### src/rtl/fir_pkg.sv
// Shared definitions for the filter library: width helpers and the
// default signed sample/coefficient/accumulator types.
package fir_pkg;

  localparam int DEF_D_W  = 8;
  localparam int DEF_C_W  = 8;
  localparam int DEF_TAPS = 4;

  // Ceiling log2, with clog2(1) = 0. Used for address and growth widths.
  function automatic int clog2(input int value);
    int result;
    int rem;
    result = 0;
    rem    = value - 1;
    while (rem > 0) begin
      result = result + 1;
      rem    = rem >> 1;
    end
    return result;
  endfunction

  // Full-precision output width of a TAPS-term signed sum of products.
  function automatic int out_width(input int d_w, input int c_w, input int taps);
    return d_w + c_w + clog2(taps);
  endfunction

  localparam int DEF_O_W = out_width(DEF_D_W, DEF_C_W, DEF_TAPS);

  typedef logic signed [DEF_D_W-1:0] sample_t;
  typedef logic signed [DEF_C_W-1:0] coef_t;
  typedef logic signed [DEF_O_W-1:0] acc_t;

endpackage

### src/rtl/fir_coef_bank.sv
// TAPS x C_W coefficient register file. One write port, all entries read
// in parallel. The read-out forwards a write happening in the same cycle
// so the product stage sees a coefficient on the very edge it is written.
module fir_coef_bank
  import fir_pkg::*;
#(
  parameter int C_W  = 8,
  parameter int TAPS = 4,
  parameter int A_W  = 2
) (
  input  logic                  clk,
  input  logic                  rst,
  input  logic                  we,
  input  logic [A_W-1:0]        addr,
  input  logic [C_W-1:0]        wdata,
  output logic [TAPS*C_W-1:0]   coef_flat
);

  logic [C_W-1:0] bank [TAPS];

  // Store writes; an address with no matching entry (>= TAPS) touches nothing.
  always_ff @(posedge clk or posedge rst) begin
    if (rst) begin
      for (int k = 0; k < TAPS; k++) bank[k] <= '0;
    end else if (we) begin
      for (int k = 0; k < TAPS; k++) begin
        if (addr == A_W'(k)) bank[k] <= wdata;
      end
    end
  end

  // Parallel read-out with same-cycle write forwarding.
  always_comb begin
    coef_flat = '0;
    for (int k = 0; k < TAPS; k++) begin
      coef_flat[k*C_W +: C_W] = (we && addr == A_W'(k)) ? wdata : bank[k];
    end
  end

endmodule

### src/rtl/fir_ntaps_prog.sv
// Direct-form FIR with programmable coefficients, valid-qualified input,
// a registered product stage and a registered adder stage (latency 2).
module fir_ntaps_prog
  import fir_pkg::*;
#(
  parameter  int D_W  = 8,
  parameter  int C_W  = 8,
  parameter  int TAPS = 4,
  localparam int A_W  = clog2(TAPS),
  localparam int O_W  = out_width(D_W, C_W, TAPS)
) (
  input  logic                  clk,
  input  logic                  rst,
  input  logic                  clr,
  input  logic                  coef_we,
  input  logic [A_W-1:0]        coef_addr,
  input  logic signed [C_W-1:0] coef_data,
  input  logic                  in_valid,
  input  logic signed [D_W-1:0] x,
  output logic                  out_valid,
  output logic signed [O_W-1:0] y
);

  localparam int P_W = D_W + C_W;

  logic [TAPS*C_W-1:0]   coef_flat;
  logic signed [C_W-1:0] coef [TAPS];
  logic signed [D_W-1:0] tap  [TAPS];
  logic signed [P_W-1:0] prod [TAPS];
  logic signed [O_W-1:0] sum;
  logic                  v0;
  logic                  v1;

  fir_coef_bank #(
    .C_W  (C_W),
    .TAPS (TAPS),
    .A_W  (A_W)
  ) u_bank (
    .clk       (clk),
    .rst       (rst),
    .we        (coef_we),
    .addr      (coef_addr),
    .wdata     (coef_data),
    .coef_flat (coef_flat)
  );

  // Unpack the flat coefficient bus into signed per-tap values.
  always_comb begin
    for (int k = 0; k < TAPS; k++) coef[k] = coef_flat[k*C_W +: C_W];
  end

  // Delay line advances only on valid samples; clr empties the history.
  always_ff @(posedge clk or posedge rst) begin
    if (rst) begin
      for (int k = 0; k < TAPS; k++) tap[k] <= '0;
    end else if (clr) begin
      for (int k = 0; k < TAPS; k++) tap[k] <= '0;
    end else if (in_valid) begin
      tap[0] <= x;
      for (int k = 1; k < TAPS; k++) tap[k] <= tap[k-1];
    end
  end

  // First valid stage: marks that the delay line holds a fresh sample.
  always_ff @(posedge clk or posedge rst) begin
    if (rst)      v0 <= 1'b0;
    else if (clr) v0 <= 1'b0;
    else          v0 <= in_valid;
  end

  // Product stage: full-precision signed tap x coefficient products.
  always_ff @(posedge clk or posedge rst) begin
    if (rst) begin
      for (int k = 0; k < TAPS; k++) prod[k] <= '0;
      v1 <= 1'b0;
    end else if (clr) begin
      for (int k = 0; k < TAPS; k++) prod[k] <= '0;
      v1 <= 1'b0;
    end else begin
      v1 <= v0;
      if (v0) begin
        for (int k = 0; k < TAPS; k++) prod[k] <= P_W'(tap[k]) * P_W'(coef[k]);
      end
    end
  end

  // Adder tree over sign-extended products; O_W leaves room for every sum.
  always_comb begin
    sum = '0;
    for (int k = 0; k < TAPS; k++) sum = sum + O_W'(prod[k]);
  end

  // Output stage: y only changes on valid results and holds across gaps and clr.
  always_ff @(posedge clk or posedge rst) begin
    if (rst) begin
      y         <= '0;
      out_valid <= 1'b0;
    end else if (clr) begin
      out_valid <= 1'b0;
    end else begin
      out_valid <= v1;
      if (v1) y <= sum;
    end
  end

endmodule

### config.mk
export PLATFORM = asap7
export DESIGN_NAME = fir_ntaps_prog
export DESIGN_NICKNAME = d
export VERILOG_FILES = /design/src/rtl/fir_pkg.sv /design/src/rtl/fir_coef_bank.sv /design/src/rtl/fir_ntaps_prog.sv
export SDC_FILE = /design/constraint.sdc
export NUM_CORES = 1
export LEC_CHECK = 0
export BUFFER_PORTS_ARGS = -buffer_cell BUFx2_ASAP7_75t_R
export CORE_ASPECT_RATIO = 1.5
export CORE_UTILIZATION = 40
export CORNER = WC
export DETAILED_ROUTE_END_ITERATION = 6
export HOLD_SLACK_MARGIN = 15.0
export PLACE_DENSITY_LB_ADDON = 0.08
export SLEW_MARGIN = 20
export SYNTH_ARGS = -nofsm -noshare
export SYNTH_HDL_FRONTEND = slang
export SYNTH_SLANG_ARGS = --single-unit
export TNS_END_PERCENT = 5
### constraint.sdc
# times in ps, capacitances in fF
create_clock -name clk -period 2000 [get_ports clk]
set_input_delay 300 -clock clk [delete_from_list [all_inputs] [get_ports clk]]
set_output_delay 300 -clock clk [all_outputs]
set_load 1 [all_outputs]
==> out/qor.csv, run 1 <==
stage,metric,value,unit
outcome,status,finished clean,
setup_path,Worst R2R End,y[17],
detailed_routing,DR vias/cell,6.98,
pwr,Logic pwr share,72.8,%
clock_tree,# hold bufs at CTS,0,
pwr,sw frac,42.4,%
layout,diode count,0,
clock_tree,CTS Buf Count,17,
setup_path,Startpoint Class,input pin,
clock_tree,CTS tree,done,
synthesis,top-count cell post-synth,INVx1,
detailed_routing,Vias,16700,
timing,Final Hold Fails,0,
synthesis,"Cell Area, Synth",258,µm²
global_routing,vias in the first global route,15900,
detailed_routing,DR DRC count,0,
hold_path,Hold Crit Start,y[17],
clock_tree,Sink Count,149,
floorplan,Chip Width,22.8,µm
timing,Setup Viol. Count Final,0,
synthesis,Synth Register Bits,149,
synthesis,Synth top area share,21.9,%
timing,Setup TNS,0,ps
synthesis,Mean Syn Cell Area,0.125,µm²
pwr,Int Pwr,360,µW
clock_tree,clk root buf,BUFx8,
setup_path,critical path data arrival time,1691,ps
setup_path,Worst R2R Setup Slack,736,ps
synthesis,Yosys cell types,51,
pwr,PwrDens,2310,nW/µm²
synthesis,Area contributors post-synth,"DFFASRHQNx1 (22%), FAx1 (17%), XNOR2x2 (7.5%), INVx1 (7.1%), NOR2x1 (5.1%)",
clock_tree,Clock Latency Late Sink,121,ps
pwr,VDD IR-drop max,1010,µV
global_routing,total grt overflow,0,
synthesis,Post-Syn Instances,2071,
layout,Syn-to-layout area delta,5.42,%
setup_path,R2R cell count,24,
setup_path,r2r startpoint,prod[17],
global_routing,total track usage,9.90,%
synthesis,Synth async-reset ratio,100,%
timing,RSZ-0062 raised after global routing,false,
detailed_routing,DR iter-0 viols,384,
detailed_routing,routed length per instance,2.50,µm
placement,GP Congestion,0.569,
timing,worst slew pin tran,235,ps
floorplan,# IOs,42,
layout,Util after Layout,42.8,%
synthesis,Commonest cells post-synth,"INVx1 (420), FAx1 (215), NOR2x1 (151)",
timing,setup ws final,405,ps
layout,share of cells above drive strength 1,30.1,%
clock_tree,H-tree levels,4,
setup_path,WP data required,2095,ps
synthesis,Ys Warns,1,
detailed_routing,Detail Route Antenna Nets,0,
synthesis,"area leader, netlist",DFFASRHQNx1,
clock_tree,clk buf depth,2,
setup_path,crit-path max FO,20,
placement,Setup WS pre-CTS,296,ps
floorplan,initial core utilization,40.6,%
layout,# nets final,2393,
placement,DP Wirelength,4870,µm
pwr,Pwr Total,629,µW
detailed_routing,1st-pass router iterations,4,
timing,minimum clock period,1595,ps
floorplan,Die Area,754,µm²
setup_path,CP Class,input pin to flop,
timing,Max Slew Vio Count,0,
flow_run,Max-cap violations,0,
setup_path,CP max stage cell,NAND2x1,
timing,Slew HR,26.6,%
setup_path,"slowest stage delay, CP",108,ps
synthesis,post-synthesis sequential area ratio,21.9,%
global_routing,largest net degree at the start of global routing,70,
setup_path,WP buf/inv,5,
timing,clk_skew,12.0,ps
hold_path,class of the worst hold path,flop to flop,
timing,max frequency,0.627,GHz
detailed_routing,Routed WL,5980,µm
timing,hold_ws,102,ps
pwr,Sequential Power Share,13.8,%
hold_path,Hold Path Sink,y[17],
synthesis,dominant synthesized flop cell,DFFASRHQNx1,
floorplan,core area,637,µm²
placement,I/O Buffers,41,
timing,Final period util,79.8,%
setup_path,CP most frequent cell,MAJx2,
pwr,clock share of power,13.4,%
floorplan,Die Ht,33.1,µm
hold_path,Worst Hold Path Cells,2,
floorplan,row count,114,
clock_tree,clk slew on worst S/H paths,20,ps
clock_tree,post_cts resized,0,
pwr,Lkg Pwr,2.61,µW
setup_path,CP Capture Type,flop,
global_routing,first-pass GRT wire length,9150,µm
setup_path,crit-path leading delay family,adder cells,
pwr,Psw,267,µW
clock_tree,# Post-CTS Setup Buffers,0,
setup_path,crit-path cells,BUFx2 -> INVx1 -> NAND2x1 -> NOR2x1 -> AO21x1 -> OR2x2 -> OR3x1 -> INVx1 -> FAx1 -> XOR2x2 -> FAx1 -> FAx1 -> INVx1 -> FAx1 -> INVx1 -> MAJx2 -> MAJx2 -> MAJx2 -> MAJx2 -> MAJx2 -> MAJx2 -> MAJx2 -> OA21x2 -> AO32x1,
-- stage by stage --
step,instances,cell area (µm²)
global placement,2362,265
floorplan,2219,265
detailed placement,2362,265
global route,2395,272
CTS,2393,272
finish,2395,272
-- flip-flops by register name, summed over array words and instances (netlist names) --
register / cells
v0: 1
tap: 32
v1: 1
u_bank.bank: 32
y: 18
out_valid: 1
prod: 64
-- cells by family (layout without fill, tap and decap cells) --
group           count (synthesis)  in the layout  synth area share (%)
compound gates                245            245                  11.3
xor+xnor                      207            207                  12.9
fa+ha+maj                     296            296                  21.1
buf+inv                       559            507                  11.3
flops                         149            149                  21.9
other cells                     1            149                0.0169
simple gates                  614            614                  21.5
-- worst max path at each step --
stage	start	end	slack (ps)	cells past startpoint
2_1_floorplan	coef_addr[0]	prod[31]	479	28
3_3_place_gp	coef_addr[0]	prod[31]	307	24
3_5_place_dp	coef_addr[0]	prod[31]	296	24
4_1_cts	coef_addr[0]	prod[31]	410	24
5_1_grt	coef_addr[0]	prod[31]	357	24
6_report	coef_addr[0]	prod[31]	405	24
-- layout make-up --
type,instances,area (µm²)
Clock inverter,11,1.60
Inverter,423,18.6
Tie cell,149,6.52
Clock buffer,20,5.53
Timing Repair Buffer,53,4.42
Tap cell,228,6.65
Multi-Input combinational cell,1362,173
Fill cell,3347,364
Sequential cell,149,56.5
-- worst register-to-register path: stages (launching register included) --
cell and delay, ps:
DFFASRHQNx1 80, INVx1 26, FAx1 100, INVx1 38, FAx1 114, OR3x1 67, INVx1 25, FAx1 38
FAx1 68, INVx1 32, MAJx2 52, OA221x2 51, OR2x2 41, INVx1 22, FAx1 39, MAJx2 54
MAJx2 48, MAJx2 45, MAJx2 48, MAJx2 46, MAJx2 48, MAJx2 46, MAJx2 42, OA211x2 48
AO21x1 35
-- metal layers --
| layer | track usage (%) | up-vias | wire length, µm |
|---|---|---|---|
| M4 | 1.82 | 57 | 291 |
| M5 | 1.41 | 0 | 71 |
| M6 | 0 | 0 | 0 |
| M3 | 23.3 | 594 | 3490 |
| M2 | 20.9 | 10100 | 2120 |
| M1 | - | 5964 | - |
| M7 | 0 | - | 0 |
-- placed cells by master, fill, tap and decap left out, drive strengths merged --
cell type,n
AND2,84
AND3,82
AND4,12
AND5,2
AO21,56
AO211,2
AO22,40
AO221,9
AO31,2
AO32,5
AOI21,9
AOI211,2
AOI22,4
AOI221,1
BUF,73
CKINVDC,2
DFFASRHQN,149
FA,215
INV,432
MAJ,81
NAND2,96
NAND3,6
NOR2,151
NOR3,5
OA21,34
OA211,51
OA22,5
OA221,5
OA31,2
OA33,3
OAI21,11
OAI22,4
OR2,85
OR3,77
OR4,12
OR5,2
TIEHI,149
XNOR2,127
XOR2,80
-- power groups by stage --
stage          Clock, µW  Combinational [µW]  Sequential (µW)
3_5_place_dp           0                 463             88.0
4_1_cts             85.4                 463             86.9
6_report            84.1                 459             86.8
3_3_place_gp           0                 460             87.9
5_1_grt             88.1                 483             87.8
2_1_floorplan          0                 416             84.1
No activity file was read; power rests on OpenSTA's default activity.
==> inputs of run 2 (changes only) <==
==> constraint.sdc (replaced) <==
# times in ps, capacitances in fF
create_clock -name clk -period 1675 [get_ports clk]
set_input_delay 251.25 -clock clk [delete_from_list [all_inputs] [get_ports clk]]
set_output_delay 251.25 -clock clk [all_outputs]
set_load 1 [all_outputs]
==> out/qor.csv, run 2 (synthesis gave the netlist of run 1 again) <==
stage,metric,value,unit,change
detailed_routing,DR iter-0 viols,384,,unchanged
clock_tree,H-tree levels,4,,unchanged
global_routing,first-pass GRT wire length,9070,µm,was 9150 µm
setup_path,CP Capture Type,flop,,unchanged
hold_path,Worst Hold Path Cells,2,,unchanged
setup_path,R2R cell count,18,,was 24
layout,fill cell total of the finished layout,3398,,was 3347
detailed_routing,Detail Route Antenna Nets,0,,unchanged
pwr,Pwr Total,759,µW,was 629 µW
global_routing,total grt overflow,0,,unchanged
floorplan,# IOs,42,,unchanged
detailed_routing,Vias,16800,,was 16700
clock_tree,# Post-CTS Setup Buffers,0,,unchanged
pwr,sw frac,42.7,%,was 42.4%
layout,Syn-to-layout area delta,6.21,%,was 5.42%
layout,Util after Layout,43.1,%,was 42.8%
floorplan,Die Area,754,µm²,unchanged
placement,GP Congestion,0.580,,was 0.569
timing,Setup TNS,0,ps,unchanged
pwr,PwrDens,2770,nW/µm²,was 2310 nW/µm²
setup_path,crit-path max FO,18,,was 20
detailed_routing,routed length per instance,2.47,µm,was 2.50 µm
timing,Final period util,88.3,%,
setup_path,r2r startpoint,tap[7],,was prod[17]
clock_tree,post_cts resized,0,,unchanged
layout,# nets final,2400,,was 2393
pwr,Lkg Pwr,2.63,µW,was 2.61 µW
floorplan,Die Ht,33.1,µm,unchanged
setup_path,Startpoint Class,input pin,,unchanged
clock_tree,clk slew on worst S/H paths,24,ps,was 20 ps
timing,clk_skew,12.1,ps,was 12.0 ps
clock_tree,CTS tree,done,,unchanged
layout,share of cells above drive strength 1,30.3,%,was 30.1%
detailed_routing,DR vias/cell,7.00,,was 6.98
pwr,clock share of power,14.2,%,was 13.4%
layout,area occupied by multi-input gates,173,µm²,unchanged
global_routing,vias in the first global route,15800,,was 15900
pwr,Int Pwr,432,µW,was 360 µW
timing,minimum clock period,1479,ps,
hold_path,Hold Path Sink,y[17],,unchanged
global_routing,total track usage,9.76,%,was 9.90%
setup_path,critical path data arrival time,1555,ps,was 1691 ps
placement,DP Wirelength,4900,µm,was 4870 µm
layout,largest register by flop count,prod,,unchanged
outcome,status,finished clean,,unchanged
pwr,Logic pwr share,72.2,%,was 72.8%
placement,I/O Buffers,41,,unchanged
clock_tree,clk root buf,BUFx8,,unchanged
layout,diode count,0,,unchanged
floorplan,row count,114,,unchanged
setup_path,WP data required,1751,ps,was 2095 ps
setup_path,CP Class,input pin to flop,,unchanged
floorplan,initial core utilization,40.6,%,unchanged
flow_run,Max-cap violations,0,,unchanged
clock_tree,Clock Latency Late Sink,121,ps,about the same
layout,Largest regs,"prod x64, tap x32, u_bank.bank x32",,unchanged
timing,Slew HR,27.1,%,was 26.6%
timing,hold_ws,101,ps,was 102 ps
timing,Setup Viol. Count Final,0,,unchanged
hold_path,class of the worst hold path,flop to flop,,unchanged
timing,max frequency,0.676,GHz,
hold_path,Hold Crit Start,y[17],,unchanged
clock_tree,# hold bufs at CTS,0,,unchanged
floorplan,core area,637,µm²,unchanged
timing,RSZ-0062 raised after global routing,false,,unchanged
global_routing,largest net degree at the start of global routing,65,,was 70
pwr,Psw,324,µW,was 267 µW
clock_tree,Sink Count,149,,unchanged
floorplan,Chip Width,22.8,µm,unchanged
pwr,Sequential Power Share,13.6,%,was 13.8%
clock_tree,CTS Buf Count,17,,unchanged
setup_path,Worst R2R End,prod[14],,was y[17]
timing,Max Slew Vio Count,0,,unchanged
timing,worst slew pin tran,233,ps,was 235 ps
layout,Largest register FFs,64,,unchanged
layout,FF/Latch Area,56.5,µm²,unchanged
clock_tree,clk buf depth,2,,unchanged
layout,"commonest non-fill, non-tap cell in the layout",INVx1,,unchanged
setup_path,Worst R2R Setup Slack,415,ps,was 736 ps
detailed_routing,1st-pass router iterations,6,,was 4
timing,Final Hold Fails,0,,unchanged
detailed_routing,DR DRC count,0,,unchanged
layout,most frequent cells in the layout,"INVx1 (418), FAx1 (215), NOR2x1 (151), DFFASRHQNx1 (149), TIEHIx1 (149)",,unchanged
pwr,VDD IR-drop max,1190,µV,was 1010 µV
detailed_routing,Routed WL,5940,µm,was 5980 µm
run 2: changes by cell type in the layout (fill, tap and decap cells not counted), sizes merged:
cell     previous run  this run
CKINVDC             2         9
BUF                73        77
INV               432       429
run 2: worst max path at each step:
stage                 startpoint       end  cells past startpoint
global placement    coef_addr[1]  prod[63]                     20
detailed placement  coef_addr[1]  prod[46]                     21
floorplan           coef_addr[0]  prod[31]                     28
global route        coef_addr[1]  prod[63]                     22
finish              coef_addr[1]  prod[46]                     21
CTS                 coef_addr[1]  prod[63]                     22
run 2: final cells by class:
class                      count  area share, %
sequential                   149           20.6
tap                          228           2.42
timing repair buffer          60           1.66
tie                          149           2.38
clock inverter                15           1.35
multi-input combinational   1362           62.9
clock buffer                  17           1.93
inverter                     423           6.80
run 2: through the flow:
step | cell area, µm² | setup WS [ps] | std cells
6_report | 274 | 196 | 2403
5_1_grt | 274 | 139 | 2403
4_1_cts | 274 | 201 | 2401
3_5_place_dp | 265 | 81.6 | 2369
3_3_place_gp | 265 | 97.2 | 2369
2_1_floorplan | 265 | 203 | 2219
run 2: power by group through the flow:
stage          combinational (µW)  clock [µW]  sequential [µW]
2_1_floorplan                 496           0              100
3_3_place_gp                  551           0              105
3_5_place_dp                  554           0              105
4_1_cts                       555         109              104
5_1_grt                       578         112              105
6_report                      548         107              103
run 2: metal layers:
metal	wire length, µm	vias to the layer above	part of all wire, %	GRT usage (%)
M1	-	5976	-	-
M2	2080	10200	35	20.3
M3	3490	620	59	23.1
M4	279	58	4.7	1.57
M5	96	2	1.6	1.70
M6	0	0	0	0
M7	0	-	0	0
run 2: critical path, cell delays in order:
cell	delay [ps]
BUFx2	74
INVx3	53
NAND2x2	72
AO21x1	115
NOR2x1	56
FAx1	77
INVx1	34
FAx1	69
INVx1	31
FAx1	72
INVx1	34
FAx1	176
AND2x2	66
OA221x2	48
OR2x2	41
MAJx2	44
MAJx2	48
MAJx2	45
MAJx2	44
XOR2x2	58
AO22x2	34
==> inputs of run 3 (changes only) <==
==> constraint.sdc (replaced) <==
# times in ps, capacitances in fF
create_clock -name clk -period 1675 [get_ports clk]
set_input_delay 0 -clock clk [delete_from_list [all_inputs] [get_ports clk]]
set_output_delay 0 -clock clk [all_outputs]
set_load 1 [all_outputs]
==> out/qor.csv, run 3 (synthesis gave the netlist of run 1 again) <==
stage,metric,value,unit,change
outcome,status,finished clean,,unchanged
detailed_routing,Routed WL,6040,µm,was 5940 µm
floorplan,# IOs,42,,unchanged
clock_tree,Clock Latency Late Sink,120,ps,was 121 ps
timing,Final Hold Fails,0,,unchanged
detailed_routing,DR vias/cell,6.96,,was 7.00
floorplan,Chip Width,22.8,µm,unchanged
clock_tree,H-tree levels,4,,unchanged
pwr,Lkg Pwr,2.68,µW,was 2.63 µW
floorplan,row count,114,,unchanged
placement,area post-placement,265,µm²,about the same
floorplan,core area,637,µm²,unchanged
pwr,VDD IR-drop max,1120,µV,was 1190 µV
layout,share of cells above drive strength 1,31.9,%,was 30.3%
clock_tree,clk slew on worst S/H paths,20,ps,was 24 ps
layout,Largest register FFs,64,,unchanged
timing,Final period util,78.8,%,was 88.3%
global_routing,largest net degree at the start of global routing,70,,was 65
layout,diode count,0,,unchanged
pwr,PwrDens,2720,nW/µm²,was 2770 nW/µm²
detailed_routing,M3 WL post-DR,3530,µm,was 3490 µm
hold_path,class of the worst hold path,input pin to flop,,was flop to flop
detailed_routing,DR iter-0 viols,389,,was 384
timing,Slew HR,24.5,%,was 27.1%
detailed_routing,Detail Route Antenna Nets,0,,unchanged
timing,RSZ-0062 raised after global routing,false,,unchanged
clock_tree,# hold bufs at CTS,59,,was 0
clock_tree,CTS Buf Count,17,,unchanged
setup_path,Worst R2R Setup Slack,417,ps,was 415 ps
setup_path,CP most frequent cell,MAJx2,,
setup_path,WP data required,1771,ps,was 1751 ps
floorplan,Die Area,754,µm²,unchanged
global_routing,first-pass GRT wire length,9180,µm,was 9070 µm
timing,Setup Viol. Count Final,0,,unchanged
timing,worst slew pin tran,241,ps,was 233 ps
detailed_routing,routed length per instance,2.46,µm,was 2.47 µm
timing,Setup TNS,0,ps,unchanged
layout,"commonest non-fill, non-tap cell in the layout",INVx1,,unchanged
detailed_routing,DRT M2 WL,2140,µm,was 2080 µm
layout,fin area,277,µm²,was 274 µm²
placement,GP Congestion,0.569,,was 0.580
timing,max frequency,0.757,GHz,was 0.676 GHz
timing,minimum clock period,1320,ps,was 1479 ps
placement,I/O Buffers,41,,unchanged
floorplan,initial core utilization,40.6,%,unchanged
setup_path,"slowest stage delay, CP",108,ps,was 176 ps
setup_path,CP Capture Type,flop,,unchanged
layout,largest register by flop count,prod,,unchanged
clock_tree,clk buf depth,2,,unchanged
clock_tree,Sink Count,149,,unchanged
timing,clk_skew,10.1,ps,was 12.1 ps
setup_path,critical path data arrival time,1416,ps,was 1555 ps
floorplan,Die Ht,33.1,µm,unchanged
global_routing,vias in the first global route,16200,,was 15800
clock_tree,CTS tree,done,,unchanged
flow_run,Max-cap violations,0,,unchanged
timing,Max Slew Vio Count,0,,unchanged
placement,DP Wirelength,4870,µm,was 4900 µm
layout,Largest regs,"prod x64, tap x32, u_bank.bank x32",,unchanged
setup_path,CP max stage cell,NAND2x1,,was FAx1
global_routing,total track usage,9.93,%,was 9.76%
detailed_routing,DR DRC count,0,,unchanged
clock_tree,clk root buf,BUFx8,,unchanged
detailed_routing,Vias,17100,,was 16800
detailed_routing,M4 wire length,294,µm,was 279 µm
clock_tree,# Post-CTS Setup Buffers,0,,unchanged
setup_path,Startpoint Class,input pin,,unchanged
layout,most frequent cells in the layout,"INVx1 (418), FAx1 (215), NOR2x1 (151), DFFASRHQNx1 (149), TIEHIx1 (149)",,unchanged
global_routing,total grt overflow,0,,unchanged
setup_path,CP Class,input pin to flop,,unchanged
layout,# nets final,2452,,was 2400
layout,Syn-to-layout area delta,7.15,%,was 6.21%
detailed_routing,1st-pass router iterations,6,,unchanged
setup_path,crit-path max FO,20,,was 18
[run 3: changes by cell type in the layout (fill, tap and decap cells not counted), sizes merged]
cell     delta
CKINVDC     -7
BUF        +55
INV         +3
[run 3: critical path, delay by kind of cell]
| kind | cells | cell delay [ps] |
|---|---|---|
| fa+ha+maj | 11 | 626 |
| simple gates | 4 | 256 |
| compound gates | 3 | 170 |
| buf+inv | 6 | 285 |
| xor+xnor | 1 | 67 |
[run 3: path summary, 6_finish.rpt]
path                            depth (start not counted)    startpoint             end
worst min-delay path                                    4  coef_data[7]  u_bank.bank[7]
min in group asynchronous                               7           rst  u_bank.bank[6]
max in group asynchronous                              10           rst        prod[59]
worst max register to register                         24      prod[17]           y[17]
worst min register to register                          2         y[17]           y[17]
worst max-delay path                                   25  coef_addr[0]        prod[31]
[run 3: per-layer routing]
layer  part of all wire (%)  up-vias  track usage (%)
M1                        -     6082                -
M2                       35    10400             21.0
M3                       58      590             23.4
M4                      4.9       53             1.71
M5                      1.2        0             1.48
M6                        0        0                0
M7                        0        -                0
[run 3: power by group]
group / switching [µW] / internal, µW / leakage, µW
clock: 41.2 / 59.5 / 0.142
sequential: 12.7 / 90.6 / 0.327
combinational: 265 / 282 / 2.21
total: 319 / 433 / 2.68
[run 3: metrics by stage]
stage	total power, µW	utilization (%)	hold slack, ps	setup WS [ps]	instances
5_1_grt	788	43.5	19.5	301	2454
6_report	754	43.5	24.2	355	2454
4_1_cts	761	43.4	17.9	361	2452
2_1_floorplan	596	-	37.5	454	2219
3_5_place_dp	657	41.6	45.3	272	2362
3_3_place_gp	654	41.6	45.6	282	2362
[run 3: final cells by class]
cell class                      count  area (µm²)
Fill cell                        3391         360
Multi-Input combinational cell   1362         173
Timing Repair Buffer              112        8.79
Clock inverter                     11        1.59
Sequential cell                   149        56.5
Tie cell                          149        6.52
Tap cell                          228        6.65
Clock buffer                       20        5.63
Inverter                          423        18.6
